## config.mk

```make
export PLATFORM = ihp-sg13g2
export DESIGN_NAME = sram_arbiter_flat
export DESIGN_NICKNAME = d
export VERILOG_FILES = /design/src/rtl/mem_arb_pkg.sv /design/src/rtl/sram_arbiter_if.sv /design/src/rtl/mem_arb_rsp_pipe.sv /design/src/rtl/sram_arbiter.sv /design/src/flat_wrapper.sv
export SDC_FILE = /design/constraint.sdc
export NUM_CORES = 1
export LEC_CHECK = 0
export ABC_AREA = 0
export BUFFER_PORTS_ARGS = -buffer_cell sg13g2_buf_1
export CELL_PAD_IN_SITES_DETAIL_PLACEMENT = 1
export CELL_PAD_IN_SITES_GLOBAL_PLACEMENT = 1
export CORE_ASPECT_RATIO = 0.5
export CORE_MARGIN = 20
export CORE_UTILIZATION = 18
export DETAILED_ROUTE_END_ITERATION = 8
export PLACE_DENSITY_LB_ADDON = 0.1
export RECOVER_POWER = 25
export SETUP_SLACK_MARGIN = 0.02
export SLEW_MARGIN = 20
export SYNTH_ARGS = -nofsm -noshare
export SYNTH_HDL_FRONTEND = slang
export SYNTH_SLANG_ARGS = --single-unit
```

## constraint.sdc

```tcl
create_clock -name clk -period 1.8 [get_ports clk]
set_input_delay 0.09 -clock clk [delete_from_list [all_inputs] [get_ports clk]]
set_output_delay 0.09 -clock clk [all_outputs]
set_load 0.05 [all_outputs]
```

## src/rtl/mem_arb_pkg.sv

```systemverilog
// Shared types for the two-port SRAM arbiter: port ids, response tags and
// the address legality rule used at accept time.
package mem_arb_pkg;

    localparam int NUM_PORTS = 2;

    typedef enum logic {
        PORT_VPROC = 1'b0,
        PORT_HOST  = 1'b1
    } port_e;

    typedef struct packed {
        logic  valid;
        port_e port;
        logic  err;
        logic  rd;
    } rsp_tag_t;

    // Word aligned and below 4*2**sram_aw bytes, i.e. no bits above the SRAM word index.
    function automatic logic addr_legal(input logic [63:0] addr, input int sram_aw);
        addr_legal = (addr[1:0] == 2'b00) && ((addr >> (sram_aw + 2)) == 64'd0);
    endfunction

endpackage

```

## src/rtl/sram_arbiter_if.sv

```systemverilog
// Requester-side and SRAM-side signals of the arbiter, one bit/lane per port
// for the requester signals.
interface sram_arbiter_if #(
    parameter int ADDR_W  = 32,
    parameter int DATA_W  = 32,
    parameter int SRAM_AW = 10
);
    import mem_arb_pkg::*;

    logic [NUM_PORTS-1:0]                req;
    logic [NUM_PORTS-1:0]                gnt;
    logic [NUM_PORTS-1:0][ADDR_W-1:0]    addr;
    logic [NUM_PORTS-1:0]                we;
    logic [NUM_PORTS-1:0][DATA_W/8-1:0]  be;
    logic [NUM_PORTS-1:0][DATA_W-1:0]    wdata;
    logic [NUM_PORTS-1:0]                rvalid;
    logic [NUM_PORTS-1:0]                err;
    logic [NUM_PORTS-1:0][DATA_W-1:0]    rdata;

    logic                sram_cs;
    logic                sram_we;
    logic [DATA_W/8-1:0] sram_be;
    logic [SRAM_AW-1:0]  sram_addr;
    logic [DATA_W-1:0]   sram_wdata;
    logic [DATA_W-1:0]   sram_rdata;

    modport master (
        output req, addr, we, be, wdata,
        input  gnt, rvalid, err, rdata
    );

    modport slave (
        input  req, addr, we, be, wdata, sram_rdata,
        output gnt, rvalid, err, rdata,
        output sram_cs, sram_we, sram_be, sram_addr, sram_wdata
    );

    modport mem (
        input  sram_cs, sram_we, sram_be, sram_addr, sram_wdata,
        output sram_rdata
    );

endinterface

```

## src/rtl/mem_arb_rsp_pipe.sv

```systemverilog
// Response tag delay line matching the SRAM read latency; a synchronous
// clear drops every in-flight response.
module mem_arb_rsp_pipe
    import mem_arb_pkg::*;
#(
    parameter int LAT = 1
) (
    input  logic     clk,
    input  logic     rst,
    input  rsp_tag_t acc_tag,
    output rsp_tag_t rsp_tag,
    output logic     busy
);

    rsp_tag_t stage [LAT];

    always_ff @(posedge clk) begin
        if (rst) begin
            for (int i = 0; i < LAT; i++) begin
                stage[i] <= '0;
            end
        end else begin
            stage[0] <= acc_tag;
            for (int i = 1; i < LAT; i++) begin
                stage[i] <= stage[i-1];
            end
        end
    end

    always_comb begin
        busy = 1'b0;
        for (int i = 0; i < LAT; i++) begin
            busy = busy | stage[i].valid;
        end
    end

    assign rsp_tag = stage[LAT-1];

endmodule

```

## src/rtl/sram_arbiter.sv

```systemverilog
// Round-robin arbiter sharing one single-port SRAM between the vector unit
// (port 0) and the host (port 1), with fixed-latency in-order responses.
//
// state      | meaning
// PORT_VPROC | port 0 wins when both request (reset value)
// PORT_HOST  | port 1 wins when both request
module sram_arbiter
    import mem_arb_pkg::*;
#(
    parameter int ADDR_W   = 32,
    parameter int DATA_W   = 32,
    parameter int SRAM_AW  = 10,
    parameter int SRAM_LAT = 1
) (
    input  logic           clk,
    input  logic           rst,
    sram_arbiter_if.slave  bus,
    output logic           busy
);

    port_e    prefer;
    port_e    prefer_next;
    port_e    sel;
    logic     any_gnt;
    logic     legal;
    logic     pipe_busy;
    rsp_tag_t acc_tag;
    rsp_tag_t rsp_tag;

    always_ff @(posedge clk) begin
        if (rst) begin
            prefer <= PORT_VPROC;
        end else begin
            prefer <= prefer_next;
        end
    end

    always_comb begin
        sel         = prefer;
        any_gnt     = 1'b0;
        prefer_next = prefer;
        bus.gnt     = '0;
        if (!rst) begin
            if (bus.req[PORT_VPROC] && bus.req[PORT_HOST]) begin
                sel     = prefer;
                any_gnt = 1'b1;
            end else if (bus.req[PORT_VPROC]) begin
                sel     = PORT_VPROC;
                any_gnt = 1'b1;
            end else if (bus.req[PORT_HOST]) begin
                sel     = PORT_HOST;
                any_gnt = 1'b1;
            end
        end
        if (any_gnt) begin
            bus.gnt[sel] = 1'b1;
            prefer_next  = (sel == PORT_VPROC) ? PORT_HOST : PORT_VPROC;
        end
    end

    // Illegal accesses still take a grant and a response slot, but never reach the SRAM.
    always_comb begin
        legal          = addr_legal(64'(bus.addr[sel]), SRAM_AW);
        bus.sram_cs    = any_gnt & legal;
        bus.sram_we    = bus.sram_cs & bus.we[sel];
        bus.sram_be    = bus.sram_cs ? bus.be[sel] : '0;
        bus.sram_addr  = bus.addr[sel][SRAM_AW+1:2];
        bus.sram_wdata = bus.wdata[sel];
    end

    always_comb begin
        acc_tag.valid = any_gnt;
        acc_tag.port  = sel;
        acc_tag.err   = ~legal;
        acc_tag.rd    = ~bus.we[sel];
    end

    mem_arb_rsp_pipe #(
        .LAT (SRAM_LAT)
    ) u_rsp_pipe (
        .clk     (clk),
        .rst     (rst),
        .acc_tag (acc_tag),
        .rsp_tag (rsp_tag),
        .busy    (pipe_busy)
    );

    // Gating with rst drops the response that would otherwise appear during the reset cycle.
    always_comb begin
        bus.rvalid = '0;
        bus.err    = '0;
        bus.rdata  = '0;
        if (rsp_tag.valid && !rst) begin
            bus.rvalid[rsp_tag.port] = 1'b1;
            bus.err[rsp_tag.port]    = rsp_tag.err;
            if (rsp_tag.rd && !rsp_tag.err) begin
                bus.rdata[rsp_tag.port] = bus.sram_rdata;
            end
        end
    end

    assign busy = pipe_busy & ~rst;

endmodule

```

## src/flat_wrapper.sv

```systemverilog
// flat-port wrapper written by rule: the top's interface ports become plain ports
module sram_arbiter_flat import mem_arb_pkg::*;
#(
    parameter int ADDR_W   = 32,
    parameter int DATA_W   = 32,
    parameter int SRAM_AW  = 10,
    parameter int SRAM_LAT = 1
)
  (clk, rst, busy, bus_req, bus_addr, bus_we, bus_be, bus_wdata, bus_sram_rdata, bus_gnt, bus_rvalid, bus_err, bus_rdata, bus_sram_cs, bus_sram_we, bus_sram_be, bus_sram_addr, bus_sram_wdata);
  sram_arbiter_if #(.ADDR_W(ADDR_W), .DATA_W(DATA_W), .SRAM_AW(SRAM_AW)) bus_i ();
  input  logic clk;
  input  logic rst;
  output logic busy;
  input wire logic [$bits(bus_i.req)-1:0] bus_req;
  input wire logic [$bits(bus_i.addr)-1:0] bus_addr;
  input wire logic [$bits(bus_i.we)-1:0] bus_we;
  input wire logic [$bits(bus_i.be)-1:0] bus_be;
  input wire logic [$bits(bus_i.wdata)-1:0] bus_wdata;
  input wire logic [$bits(bus_i.sram_rdata)-1:0] bus_sram_rdata;
  output wire logic [$bits(bus_i.gnt)-1:0] bus_gnt;
  output wire logic [$bits(bus_i.rvalid)-1:0] bus_rvalid;
  output wire logic [$bits(bus_i.err)-1:0] bus_err;
  output wire logic [$bits(bus_i.rdata)-1:0] bus_rdata;
  output wire logic [$bits(bus_i.sram_cs)-1:0] bus_sram_cs;
  output wire logic [$bits(bus_i.sram_we)-1:0] bus_sram_we;
  output wire logic [$bits(bus_i.sram_be)-1:0] bus_sram_be;
  output wire logic [$bits(bus_i.sram_addr)-1:0] bus_sram_addr;
  output wire logic [$bits(bus_i.sram_wdata)-1:0] bus_sram_wdata;
  assign bus_i.req = bus_req;
  assign bus_i.addr = bus_addr;
  assign bus_i.we = bus_we;
  assign bus_i.be = bus_be;
  assign bus_i.wdata = bus_wdata;
  assign bus_i.sram_rdata = bus_sram_rdata;
  assign bus_gnt = bus_i.gnt;
  assign bus_rvalid = bus_i.rvalid;
  assign bus_err = bus_i.err;
  assign bus_rdata = bus_i.rdata;
  assign bus_sram_cs = bus_i.sram_cs;
  assign bus_sram_we = bus_i.sram_we;
  assign bus_sram_be = bus_i.sram_be;
  assign bus_sram_addr = bus_i.sram_addr;
  assign bus_sram_wdata = bus_i.sram_wdata;
  sram_arbiter #(.ADDR_W(ADDR_W), .DATA_W(DATA_W), .SRAM_AW(SRAM_AW), .SRAM_LAT(SRAM_LAT)) u_core (.clk(clk), .rst(rst), .bus(bus_i), .busy(busy));
endmodule
```

## After elaboration in Yosys (flattened, before gate mapping)

Memories as Yosys holds them, arrays and structs flattened.
Index checks and enable logic that the tools add are counted.

| word-level totals | value |
|---|---|
| register bits | 1 |
| RAM bits | 4 |
| bits of input ports | 174 |
| output and inout bits | 119 |
| memories kept | 1 |

| cells by class | value |
|---|---|
| $lt $le $gt $ge | 4 |
| multiplexer cells | 34 |
| bitwise logic cells | 8 |
| reduce and logical (&&, ||, !) cells | 11 |

Memory list:

| memory | depth | width | rd ports | clocked after Yosys merged registers in | write ports | line | RTL |
|---|---|---|---|---|---|---|---|
| u_core.u_rsp_pipe.stage | 1 | 4 | 1 | 0 | 1 | mem_arb_rsp_pipe.sv:15 | `rsp_tag_t stage [LAT];` |

Operators with widths:

| operator | count |
|---|---|
| two-way mux 32 bit | 5 |
| two-way mux 64 bit | 2 |
| bitwise AND 64 bit | 1 |
| zero test 64 bit | 1 |
| demux 32 bit (select 1 bit) | 1 |
| two-way mux 1 bit | 17 |
| two-way mux 4 bit | 4 |
| logical AND 1 bit | 6 |
| two-way mux 2 bit | 3 |
| < comparator 1 x 2 -> 1 bit (second input constant) | 2 |
| OR reduction 4 bit | 1 |
| bitwise AND 1 bit | 3 |
| inverter 1 bit | 3 |
| bitwise AND 2 bit | 1 |
| demux 1 bit (select 1 bit) | 2 |
| >= comparator 1 bit (second input constant) | 2 |
| zero test 1 bit | 2 |
| zero test 2 bit | 1 |

## Longest topological paths before layout

Gate-level depths: netlist of run 1.

| depth | value |
|---|---|
| word-level depth | 10 |
| mapped depth | 6 |
| depth with buffers taken out | 4 |

## By module

From an unflattened synthesis of run 1, not the netlist that was laid out.

| unflattened totals | value |
|---|---|
| cell total of the unflattened synthesis | 243 |
| area total of the unflattened synthesis | 2745.2 um^2 |

By module, submodules not included:

| module | times used | cells an instance | area an instance (um^2) |
|---|---|---|---|
| sram_arbiter | 1 | 233 | 2498.4 |
| mem_arb_rsp_pipe | 1 | 10 | 246.8 |

## Least setup slack after synthesis of run 1

OpenSTA, ideal clock, no wires.

| timing path | value |
|---|---|
| path kind | register -> output |
| from | memory u_core.u_rsp_pipe.stage[0][3] (netlist bit) |
| to | output bus_rdata[35] |
| data arrival time | 1.334 ns |
| required time | 1.710 ns |
| setup slack | 0.376 ns |
| cell stages (with the launch flop) | 5 |
| buffers on the path | 1 |
| cell sequence | dfrbpq_1 nor2b_1 nand2_1 buf_1 nor2_1 |

| between the ends | value |
|---|---|
| cells in the longest elaborated chain, start to end | 3 |

RTL lines:

| item | line | RTL |
|---|---|---|
| start: declaration | mem_arb_rsp_pipe.sv:15 |  |
| memory read (1 x 4 bit) | - |  |
| logical AND 1 bit | sram_arbiter.sv:93 | `if (rsp_tag.valid && !rst) begin` |
| two-way mux 64 bit | sram_arbiter.sv:93 |  |
| end: declaration | flat_wrapper.sv:23 | `output wire logic [$bits(bus_i.rdata)-1:0] bus_rdata;` |

No other way between the ends.

## Worst setup path in the final report of run 1

| timing path | value |
|---|---|
| from | register u_core.prefer |
| to | output bus_sram_wdata[28] |

| between the ends | value |
|---|---|
| cells in the longest elaborated chain, start to end | 6 |

RTL lines:

| item | line | RTL |
|---|---|---|
| start: declaration | sram_arbiter.sv:21 | `port_e prefer;` |
| start signal: assignment | sram_arbiter.sv:34 | `prefer <= prefer_next;` |
| two-way mux 1 bit | sram_arbiter.sv:50 | `end else if (bus.req[PORT_HOST]) begin` |
| two-way mux 1 bit | sram_arbiter.sv:47 | `end else if (bus.req[PORT_VPROC]) begin` |
| two-way mux 1 bit | sram_arbiter.sv:44 | `if (bus.req[PORT_VPROC] && bus.req[PORT_HOST]) begin` |
| two-way mux 1 bit * | sram_arbiter.sv:43 | `if (!rst) begin` |
| two-way mux 32 bit (not written as such) * (2 in series) | sram_arbiter.sv:68 | `bus.sram_wdata = bus.wdata[sel];` |
| end: declaration | flat_wrapper.sv:28 | `output wire logic [$bits(bus_i.sram_wdata)-1:0] bus_sram_wdata;` |

Mark *: on every way between the ends. The rest lies on a longest branch, timed or not. The select of a mux whose other input is x is not followed.

==> results of run 1 <==
-- worst paths after layout --
| path | start | endpoint | slack (ns) | cells past startpoint |
|---|---|---|---|---|
| worst max-delay path | u_core.prefer$_SDFFE_PP0P_ | bus_sram_wdata[28] | 0.25 | 7 |
| worst min-delay path | rst | u_core.u_rsp_pipe.stage[0][3]$_SDFF_PP0_ | 0.18 | 2 |
| worst max register to register | u_core.prefer$_SDFFE_PP0P_ | u_core.u_rsp_pipe.stage[0][0]$_SDFF_PP0_ | 1.03 | 4 |
| worst min register to register | u_core.prefer$_SDFFE_PP0P_ | u_core.prefer$_SDFFE_PP0P_ | 0.40 | 2 |
-- cell type report --
class                   instances  area, µm²  share of cell area
inverters                      15       81.6              0.0172
multi-input cells             193       2020               0.424
clock inverters                 1       5.44             0.00114
repair buffers                316       2300               0.483
flip-flops and latches          5        245              0.0515
tie cells                       5       36.3             0.00763
clock buffers                   3       70.8              0.0149
-- worst max-delay path, delay by kind of cell (launching register included) --
kind	cells	cell delay [ns]
AO/OA/AOI/OAI	1	0.07
flip-flops	1	0.24
multiplexers	1	0.20
buffers and inverters	3	0.55
AND/OR/NAND/NOR	2	0.27
-- state kept, by name (all words and copies together), names as in the netlist --
register                 flops
u_core.prefer                1
u_core.u_rsp_pipe.stage      4
-- cell usage after synthesis (2+ instances only) --
master / count
nor2_2: 2
nand2_1: 36
nor2_1: 68
a21o_1: 5
a21oi_1: 4
nand2b_1: 2
mux2_2: 2
buf_8: 5
buf_1: 11
mux2_1: 40
inv_1: 15
dfrbpq_1: 5
nor2b_1: 2
nor3_1: 3
nor4_1: 17
o21ai_1: 5
nand4_1: 2
-- through the flow --
stage | setup slack [ns] | instance area (µm²) | total power (W) | util | hold WS [ns]
floorplan | 0.376 | 2580 | 0.000492 | - | 0.203
global placement | 0.392 | 4680 | 0.000645 | 0.351 | 0.310
detailed placement | 0.383 | 4680 | 0.000647 | 0.351 | 0.314
CTS | 0.253 | 4760 | 0.000817 | 0.357 | 0.181
global route | 0.148 | 4760 | 0.000851 | 0.357 | 0.188
finish | 0.255 | 4760 | 0.000804 | 0.357 | 0.176
-- power breakdown --
group          total [W]  switching, W  internal, W
sequential      0.000161    0.00000288     0.000158
combinational   0.000479      0.000304     0.000175
clock           0.000165     0.0000406     0.000124
-- routing by layer --
layer | global-route usage | vias up
Metal5 | 0 | -
Metal1 | - | 1377
Metal2 | 0.194 | 1021
Metal3 | 0.119 | 12
Metal4 | 0 | 0
-- logic make-up after synthesis --
group                  count (synthesis)
AO/OA/AOI/OAI                         14
buffers and inverters                 31
flip-flops                             5
multiplexers                          42
other                                  1
AND/OR/NAND/NOR                      137
==> results.yml, run 1 <==
min_path:
  hp-class: "in -> reg"
critical_path:
  critPathRequiredTime_ns: 1.71
  crit_type: "reg -> out"
  path_cells: "o21ai_1 -> and2_1 -> nor2_2 -> buf_2 -> buf_1 -> mux2_1 -> buf_1"
  start_kind: "register"
  crit_path_frequent_cell: "buf_1"
  cp_slowest_cell: "dfrbpq_1"
  cp.arrival_ns: 1.46
  endpoint_kind: "primary output"
  crit_fanout: 7
  cp_slowest_stage_delay_ns: 0.24
timing:
  finalHoldViolCount: 0
  drv_slew: 0
  relSlewSlack: 0.848
  period_share: 0.858
  worstMarginPinSlew_ns: 0.381
  drv_fanout: 0
  clock-skew-final_ns: 0.00307
  rsz0062_at_grt: "no"
  finalSetupTns_ns: 0
  layout_min_cycle_time_ns: 1.55
  fmax_ghz: 0.647
  setup_viol: 0
cts:
  htreeDepth: 1
  numCtsBuffers: 3
  cts_tree: "done"
  post-cts-setup-buffers: 0
  cts_hold_buf: 0
  cts_resized: 0
  ctsRootBufferMaster: "buf_8"
  cts.sinks: 5
  clockBufferDepth: 2
  clk_latency_ns: 0.12
  clk_pin_slew_ns: 0.02
cells_and_area:
  diodes: 0
  nets: 713
  fill_cells: 1146
  layout_commonest_cell: "buf_1"
  layout.cells.non_filler: 538
  areaGrowthSynthToFinish_pct: 86.4
  drive_above_1_share: 0.0223
  final_cell_mix: "313 x buf_1, 68 x nor2_1, 40 x mux2_1"
route:
  wl_per_cell_um: 28.6
  drt_iter0_drc: 82
  drc: 0
  wl_metal4_um: 77
  ant_nets: 0
  routed.top_layer: "Metal4"
  metal3WireLength_um: 6740
  drt_wl_total_um: 15400
  vias_per_cell: 4.48
  vias: 2410
  drtPass1Iterations: 4
  drt-metal2-wl_um: 8590
placement:
  place_hpwl_um: 14600
  dp.cells: 534
  io_buffer_count: 292
  gp_congestion: 0.651
synthesis:
  synth_compound_area_frac: 0.0569
  syn_avg_cell_area_um2: 11.1
  muxShareOfSynthArea: 0.300
  synth-xor-area-share: 0
  synthSimpleGateAreaFrac: 0.435
  synthCells: 230
  syn-cell-area_mm2: 0.00255
  ys_warn_count: 1
  synth.distinct_cells: 23
  synth_comb_area_leader: "simple AND/OR/NAND/NOR gates"
  synth_seq_cells: 5
  dominantRegCellSynth: "dfrbpq_1"
  yosys.area.top_type_share: 0.284
  seq_area_frac_synth: 0.0960
  synth_top_cell_by_area: "mux2_1"
  yosys-top-cells-area: "mux2_1 28%, nor2_1 19%, nand2_1 10%, dfrbpq_1 9.6%, nor4_1 7.3%"
global_route:
  grt_pass1_vias: 2606
  grt_max_degree: 9
  overflow: 0
  grt_util_all_layers: 0.0761
  antenna_found_initial: 0
  grt_pass1_wl_um: 21500
floorplanning:
  rows: 21
  tap-cell-count: 0
  ios: 293
  die_x_um: 208
  fp.dieArea_mm2: 0.0259
  core_mm2: 0.0133
  initial_utilization: 0.191
  die_h_um: 124
run_status:
  status: "completed"
power:
  powerDensity_mw_per_mm2: 169
  peakVddDrop_mv: 1.41
  p_leak_nw: 490
flow_run:
  maxCapViolCount: 0
Power figures use the tool's default switching activity.
==> inputs of run 2 (changes only) <==
--- a/config.mk
+++ b/config.mk
@@ -11,7 +11,7 @@
 export CELL_PAD_IN_SITES_GLOBAL_PLACEMENT = 1
 export CORE_ASPECT_RATIO = 0.5
 export CORE_MARGIN = 20
-export CORE_UTILIZATION = 18
+export CORE_UTILIZATION = 17
 export DETAILED_ROUTE_END_ITERATION = 8
 export PLACE_DENSITY_LB_ADDON = 0.1
 export RECOVER_POWER = 25
==> constraint.sdc (replaced) <==
create_clock -name clk -period 1.5 [get_ports clk]
set_input_delay 0.075 -clock clk [delete_from_list [all_inputs] [get_ports clk]]
set_output_delay 0.075 -clock clk [all_outputs]
set_load 0.05 [all_outputs]
==> results.yml, run 2 (synthesis gave the netlist of run 1 again) <==
global_route:
  grt_pass1_wl_um: 22200
  grt_util_all_layers: 0.0755
  antenna_found_initial: 0
  grt_max_degree: 9
  overflow: 0
  grt_pass1_vias: 2737
timing:
  setup_ws_ns: 0.116
  worstMarginPinSlew_ns: 0.363
  setup_viol: 0
  rsz0062_at_grt: "no"
  fmax_ghz: 0.723
  finalHoldViolCount: 0
  clock-skew-final_ns: 0.000733
  drv_fanout: 0
  period_share: 0.923
  layout_min_cycle_time_ns: 1.38
  relSlewSlack: 0.855
  finalSetupTns_ns: 0
  drv_slew: 0
cells_and_area:
  areaGrowthSynthToFinish_pct: 98.6
  final_cell_mix: "294 x buf_1, 68 x nor2_1, 40 x mux2_1"
  multi_input_area_mm2: 0.00202
  nets: 714
  largest_register_ffs: 4
  regArea_um2: 245
  layout_commonest_cell: "buf_1"
  fin_area_mm2: 0.00507
  fill_cells: 1214
  top_regs: "u_core.u_rsp_pipe.stage (4), u_core.prefer (1)"
  diodes: 0
  drive_above_1_share: 0.0612
  layout.cells.non_filler: 539
  regMostFlops: "u_core.u_rsp_pipe.stage"
power:
  p_int_w: 0.000621
  peakVddDrop_mv: 4.27
  pwr-share-seq: 0.183
  swShare: 0.410
  p_leak_nw: 542
  power_frac_comb: 0.634
  powerDensity_mw_per_mm2: 208
  p_sw_w: 0.000432
  pwr-share-clk: 0.183
  p_total_w: 0.00105
flow_run:
  maxCapViolCount: 0
route:
  vias_per_cell: 4.58
  drc: 0
  vias: 2466
  drtPass1Iterations: 4
  ant_nets: 0
  drt_wl_total_um: 16100
  drt_iter0_drc: 118
  wl_per_cell_um: 29.9
floorplanning:
  ios: 293
  tap-cell-count: 0
  initial_utilization: 0.178
  fp.dieArea_mm2: 0.0270
  die_h_um: 127
  rows: 22
  die_x_um: 213
  core_mm2: 0.0144
cts:
  cts_hold_buf: 0
  clk_pin_slew_ns: 0.02
  numCtsBuffers: 3
  ctsRootBufferMaster: "buf_8"
  clk_latency_ns: 0.12
  htreeDepth: 1
  cts.sinks: 5
  clockBufferDepth: 2
  cts_tree: "done"
run_status:
  status: "completed"
min_path:
  hp-class: "in -> reg"
placement:
  place_hpwl_um: 15200
  io_buffer_count: 292
  place_ws_ns: 0.217
  place_area_mm2: 0.00503
  gp_congestion: 0.667
  dp.cells: 534
critical_path:
  critPathRequiredTime_ns: 1.42
  start_kind: "register"
  cp_slowest_cell: "dfrbpq_1"
  cp_slowest_stage_delay_ns: 0.24
  crit_type: "reg -> out"
  cp.arrival_ns: 1.31
  crit_fanout: 8
  endpoint_kind: "primary output"
  path_cells: "o21ai_1 -> and2_2 -> nor2_2 -> buf_4 -> buf_1 -> mux2_1 -> buf_8"
-- run 2: cell count changes in the layout (fill, tap and decap cells not counted) --
cell,previous run,this run
and2_2,0,1
buf_1,313,294
buf_4,0,1
and2_1,1,0
buf_2,3,4
buf_8,3,21
-- run 2: power groups by stage --
stage          Combinational, W  Sequential, W  Clock [W]
3_5_place_dp           0.000683       0.000194          0
2_1_floorplan          0.000398       0.000193          0
3_3_place_gp           0.000684       0.000193          0
6_report               0.000668       0.000193   0.000193
4_1_cts                0.000686       0.000193   0.000197
5_1_grt                0.000709       0.000193   0.000201
-- run 2: layer usage --
metal	up-vias	wire, µm	GRT usage
Metal3	16	7430	0.125
Metal4	0	149	0
Metal1	1377	-	-
Metal5	-	0	0
Metal2	1073	8530	0.184
-- run 2: layout make-up --
class | count | area share
Tie cell | 5 | 0.00716
Sequential cell | 5 | 0.0483
Multi-Input combinational cell | 193 | 0.398
Clock buffer | 3 | 0.0140
Timing Repair Buffer | 317 | 0.515
Inverter | 15 | 0.0161
Clock inverter | 1 | 0.00107
-- run 2: final timing paths --
| path | startpoint | endpoint | slack, ns | cells after the start |
|---|---|---|---|---|
| setup / recovery | u_core.prefer$_SDFFE_PP0P_ | bus_sram_wdata[23] | 0.12 | 7 |
| hold / removal | rst | u_core.u_rsp_pipe.stage[0][2]$_SDFF_PP0_ | 0.16 | 2 |
| setup reg to reg | u_core.prefer$_SDFFE_PP0P_ | u_core.u_rsp_pipe.stage[0][1]$_SDFF_PP0_ | 0.70 | 4 |
| hold reg to reg | u_core.prefer$_SDFFE_PP0P_ | u_core.prefer$_SDFFE_PP0P_ | 0.39 | 2 |
-- run 2: what timing repair did --
| action | 4_1_cts | 5_1_grt |
|---|---|---|
| endpoints found under the setup margin | 0 | 4 |
| gates resized for setup | 0 | 1 |
| setup buffers | 0 | 1 |
-- run 2: worst max-delay path, delay by kind of cell, from the launching register on --
family                 cells  cell delay [ns]
AO/OA/AOI/OAI              1             0.07
buffers and inverters      3             0.41
flip-flops                 1             0.24
multiplexers               1             0.20
AND/OR/NAND/NOR            2             0.27
-- run 2: stage by stage --
step / util / hold WS (ns)
after CTS: 0.356 / 0.158
final: 0.353 / 0.159
after global routing: 0.353 / 0.181
after floorplan: - / 0.188
after global placement: 0.350 / 0.288
after detailed placement: 0.350 / 0.286
==> inputs of run 3 (changes only) <==
--- a/config.mk
+++ b/config.mk
@@ -6,7 +6,7 @@
 export NUM_CORES = 1
 export LEC_CHECK = 0
 export ABC_AREA = 0
-export BUFFER_PORTS_ARGS = -buffer_cell sg13g2_buf_1
+export BUFFER_PORTS_ARGS = -buffer_cell sg13g2_buf_2
 export CELL_PAD_IN_SITES_DETAIL_PLACEMENT = 1
 export CELL_PAD_IN_SITES_GLOBAL_PLACEMENT = 1
 export CORE_ASPECT_RATIO = 0.5
@@ -15,6 +15,7 @@
 export DETAILED_ROUTE_END_ITERATION = 8
 export PLACE_DENSITY_LB_ADDON = 0.1
 export RECOVER_POWER = 25
+export REMOVE_ABC_BUFFERS = 1
 export SETUP_SLACK_MARGIN = 0.02
 export SLEW_MARGIN = 20
 export SYNTH_ARGS = -nofsm -noshare
==> results.yml, run 3 (synthesis gave the netlist of run 1 again) <==
run_status:
  status: "completed"
cts:
  cts_resized: 0
  cts_hold_buf: 0
  clk_pin_slew_ns: 0.02
  post-cts-setup-buffers: 0
  numCtsBuffers: 3
  htreeDepth: 1
  clockBufferDepth: 2
  cts.sinks: 5
  clk_latency_ns: 0.12
  cts_tree: "done"
  ctsRootBufferMaster: "buf_8"
timing:
  finalHoldViolCount: 0
  relSlewSlack: 0.861
  fin_hold_ws_ns: 0.185
  rsz0062_at_grt: "no"
  finalSetupTns_ns: 0
  period_share: 0.916
  setup_viol: 0
  layout_min_cycle_time_ns: 1.37
  drv_fanout: 0
  fmax_ghz: 0.728
  clock-skew-final_ns: 0.00110
  drv_slew: 0
  worstMarginPinSlew_ns: 0.350
route:
  vias: 2557
  drc: 0
  drt_wl_total_um: 17100
  ant_nets: 0
  wl_per_cell_um: 31.6
  drtPass1Iterations: 4
  drt_iter0_drc: 84
  vias_per_cell: 4.72
global_route:
  grt_max_degree: 9
  grt_pass1_wl_um: 23000
  grt_util_all_layers: 0.0793
  antenna_found_initial: 0
  grt_pass1_vias: 2869
  overflow: 0
cells_and_area:
  regMostFlops: "u_core.u_rsp_pipe.stage"
  layout.cells.non_filler: 542
  final_cell_mix: "271 x buf_2, 68 x nor2_1, 48 x buf_1"
  layout_commonest_cell: "buf_2"
  top_regs: "u_core.u_rsp_pipe.stage (4), u_core.prefer (1)"
  drive_above_1_share: 0.517
  fin_util: 0.367
  areaGrowthSynthToFinish_pct: 107
  nets: 717
  diodes: 0
  largest_register_ffs: 4
floorplanning:
  core_mm2: 0.0144
  fp.dieArea_mm2: 0.0270
  tap-cell-count: 0
  die_x_um: 213
  rows: 22
  ios: 293
  die_h_um: 127
  initial_utilization: 0.178
critical_path:
  cp_slowest_stage_delay_ns: 0.25
  cp_slowest_cell: "buf_1"
  cp_top_family: "buffers and inverters"
  critPathRequiredTime_ns: 1.42
  crit_fanout: 8
  crit_type: "reg -> out"
  r2r_cells: 4
  cp.arrival_ns: 1.30
  crit_cells: 6
  critPathBufInv: 2
  rrSetupSlack_ns: 0.72
  start_kind: "register"
  path_cells: "o21ai_1 -> and2_1 -> nor2_2 -> buf_1 -> mux2_1 -> buf_2"
  endpoint_kind: "primary output"
flow_run:
  maxCapViolCount: 0
placement:
  io_buffer_count: 292
  place_hpwl_um: 16100
  gp_congestion: 0.622
  dp.cells: 538
min_path:
  min_path_cells: 3
  hp-class: "in -> reg"
power:
  p_total_w: 0.00105
  powerDensity_mw_per_mm2: 198
  peakVddDrop_mv: 7.17
  p_leak_nw: 539
run 3: layer usage:
metal   up-vias  wire, µm  track usage
Metal2     1148      9450        0.199
Metal1     1385         -            -
Metal3       22      7480        0.127
Metal4        2       196            0
Metal5        -         9            0
run 3: per-stage QoR:
| step | setup slack, ns | cell area (µm²) |
|---|---|---|
| final | 0.126 | 5280 |
| after CTS | 0.139 | 5330 |
| after floorplan | -0.351 | 2380 |
| after global placement | 0.296 | 5260 |
| after global routing | 0.0310 | 5280 |
| after detailed placement | 0.274 | 5260 |
run 3: power breakdown:
| group | internal, W | switching (W) | total (W) |
|---|---|---|---|
| combinational | 0.000285 | 0.000376 | 0.000661 |
| sequential | 0.000189 | 0.00000310 | 0.000192 |
| clock | 0.000148 | 0.0000452 | 0.000194 |
run 3: worst paths after layout:
check	startpoint	end
min reg2reg	u_core.prefer$_SDFFE_PP0P_	u_core.prefer$_SDFFE_PP0P_
max reg2reg	u_core.prefer$_SDFFE_PP0P_	u_core.u_rsp_pipe.stage[0][1]$_SDFF_PP0_
max	u_core.prefer$_SDFFE_PP0P_	bus_sram_wdata[18]
min	bus_req[1]	u_core.u_rsp_pipe.stage[0][3]$_SDFF_PP0_
run 3: area by class of cell:
| type | instances | area [µm²] |
|---|---|---|
| Multi-Input combinational cell | 193 | 2010 |
| Timing Repair Buffer | 320 | 2830 |
| Clock buffer | 3 | 70.8 |
| Sequential cell | 5 | 245 |
| Clock inverter | 1 | 5.44 |
| Inverter | 15 | 81.6 |
| Fill cell | 1198 | 9090 |
| Tie cell | 5 | 36.3 |
run 3: worst min-delay path, stage by stage:
cell and delay [ns]:
buf_2 0.08, inv_1 0.05, a21oi_1 0.06
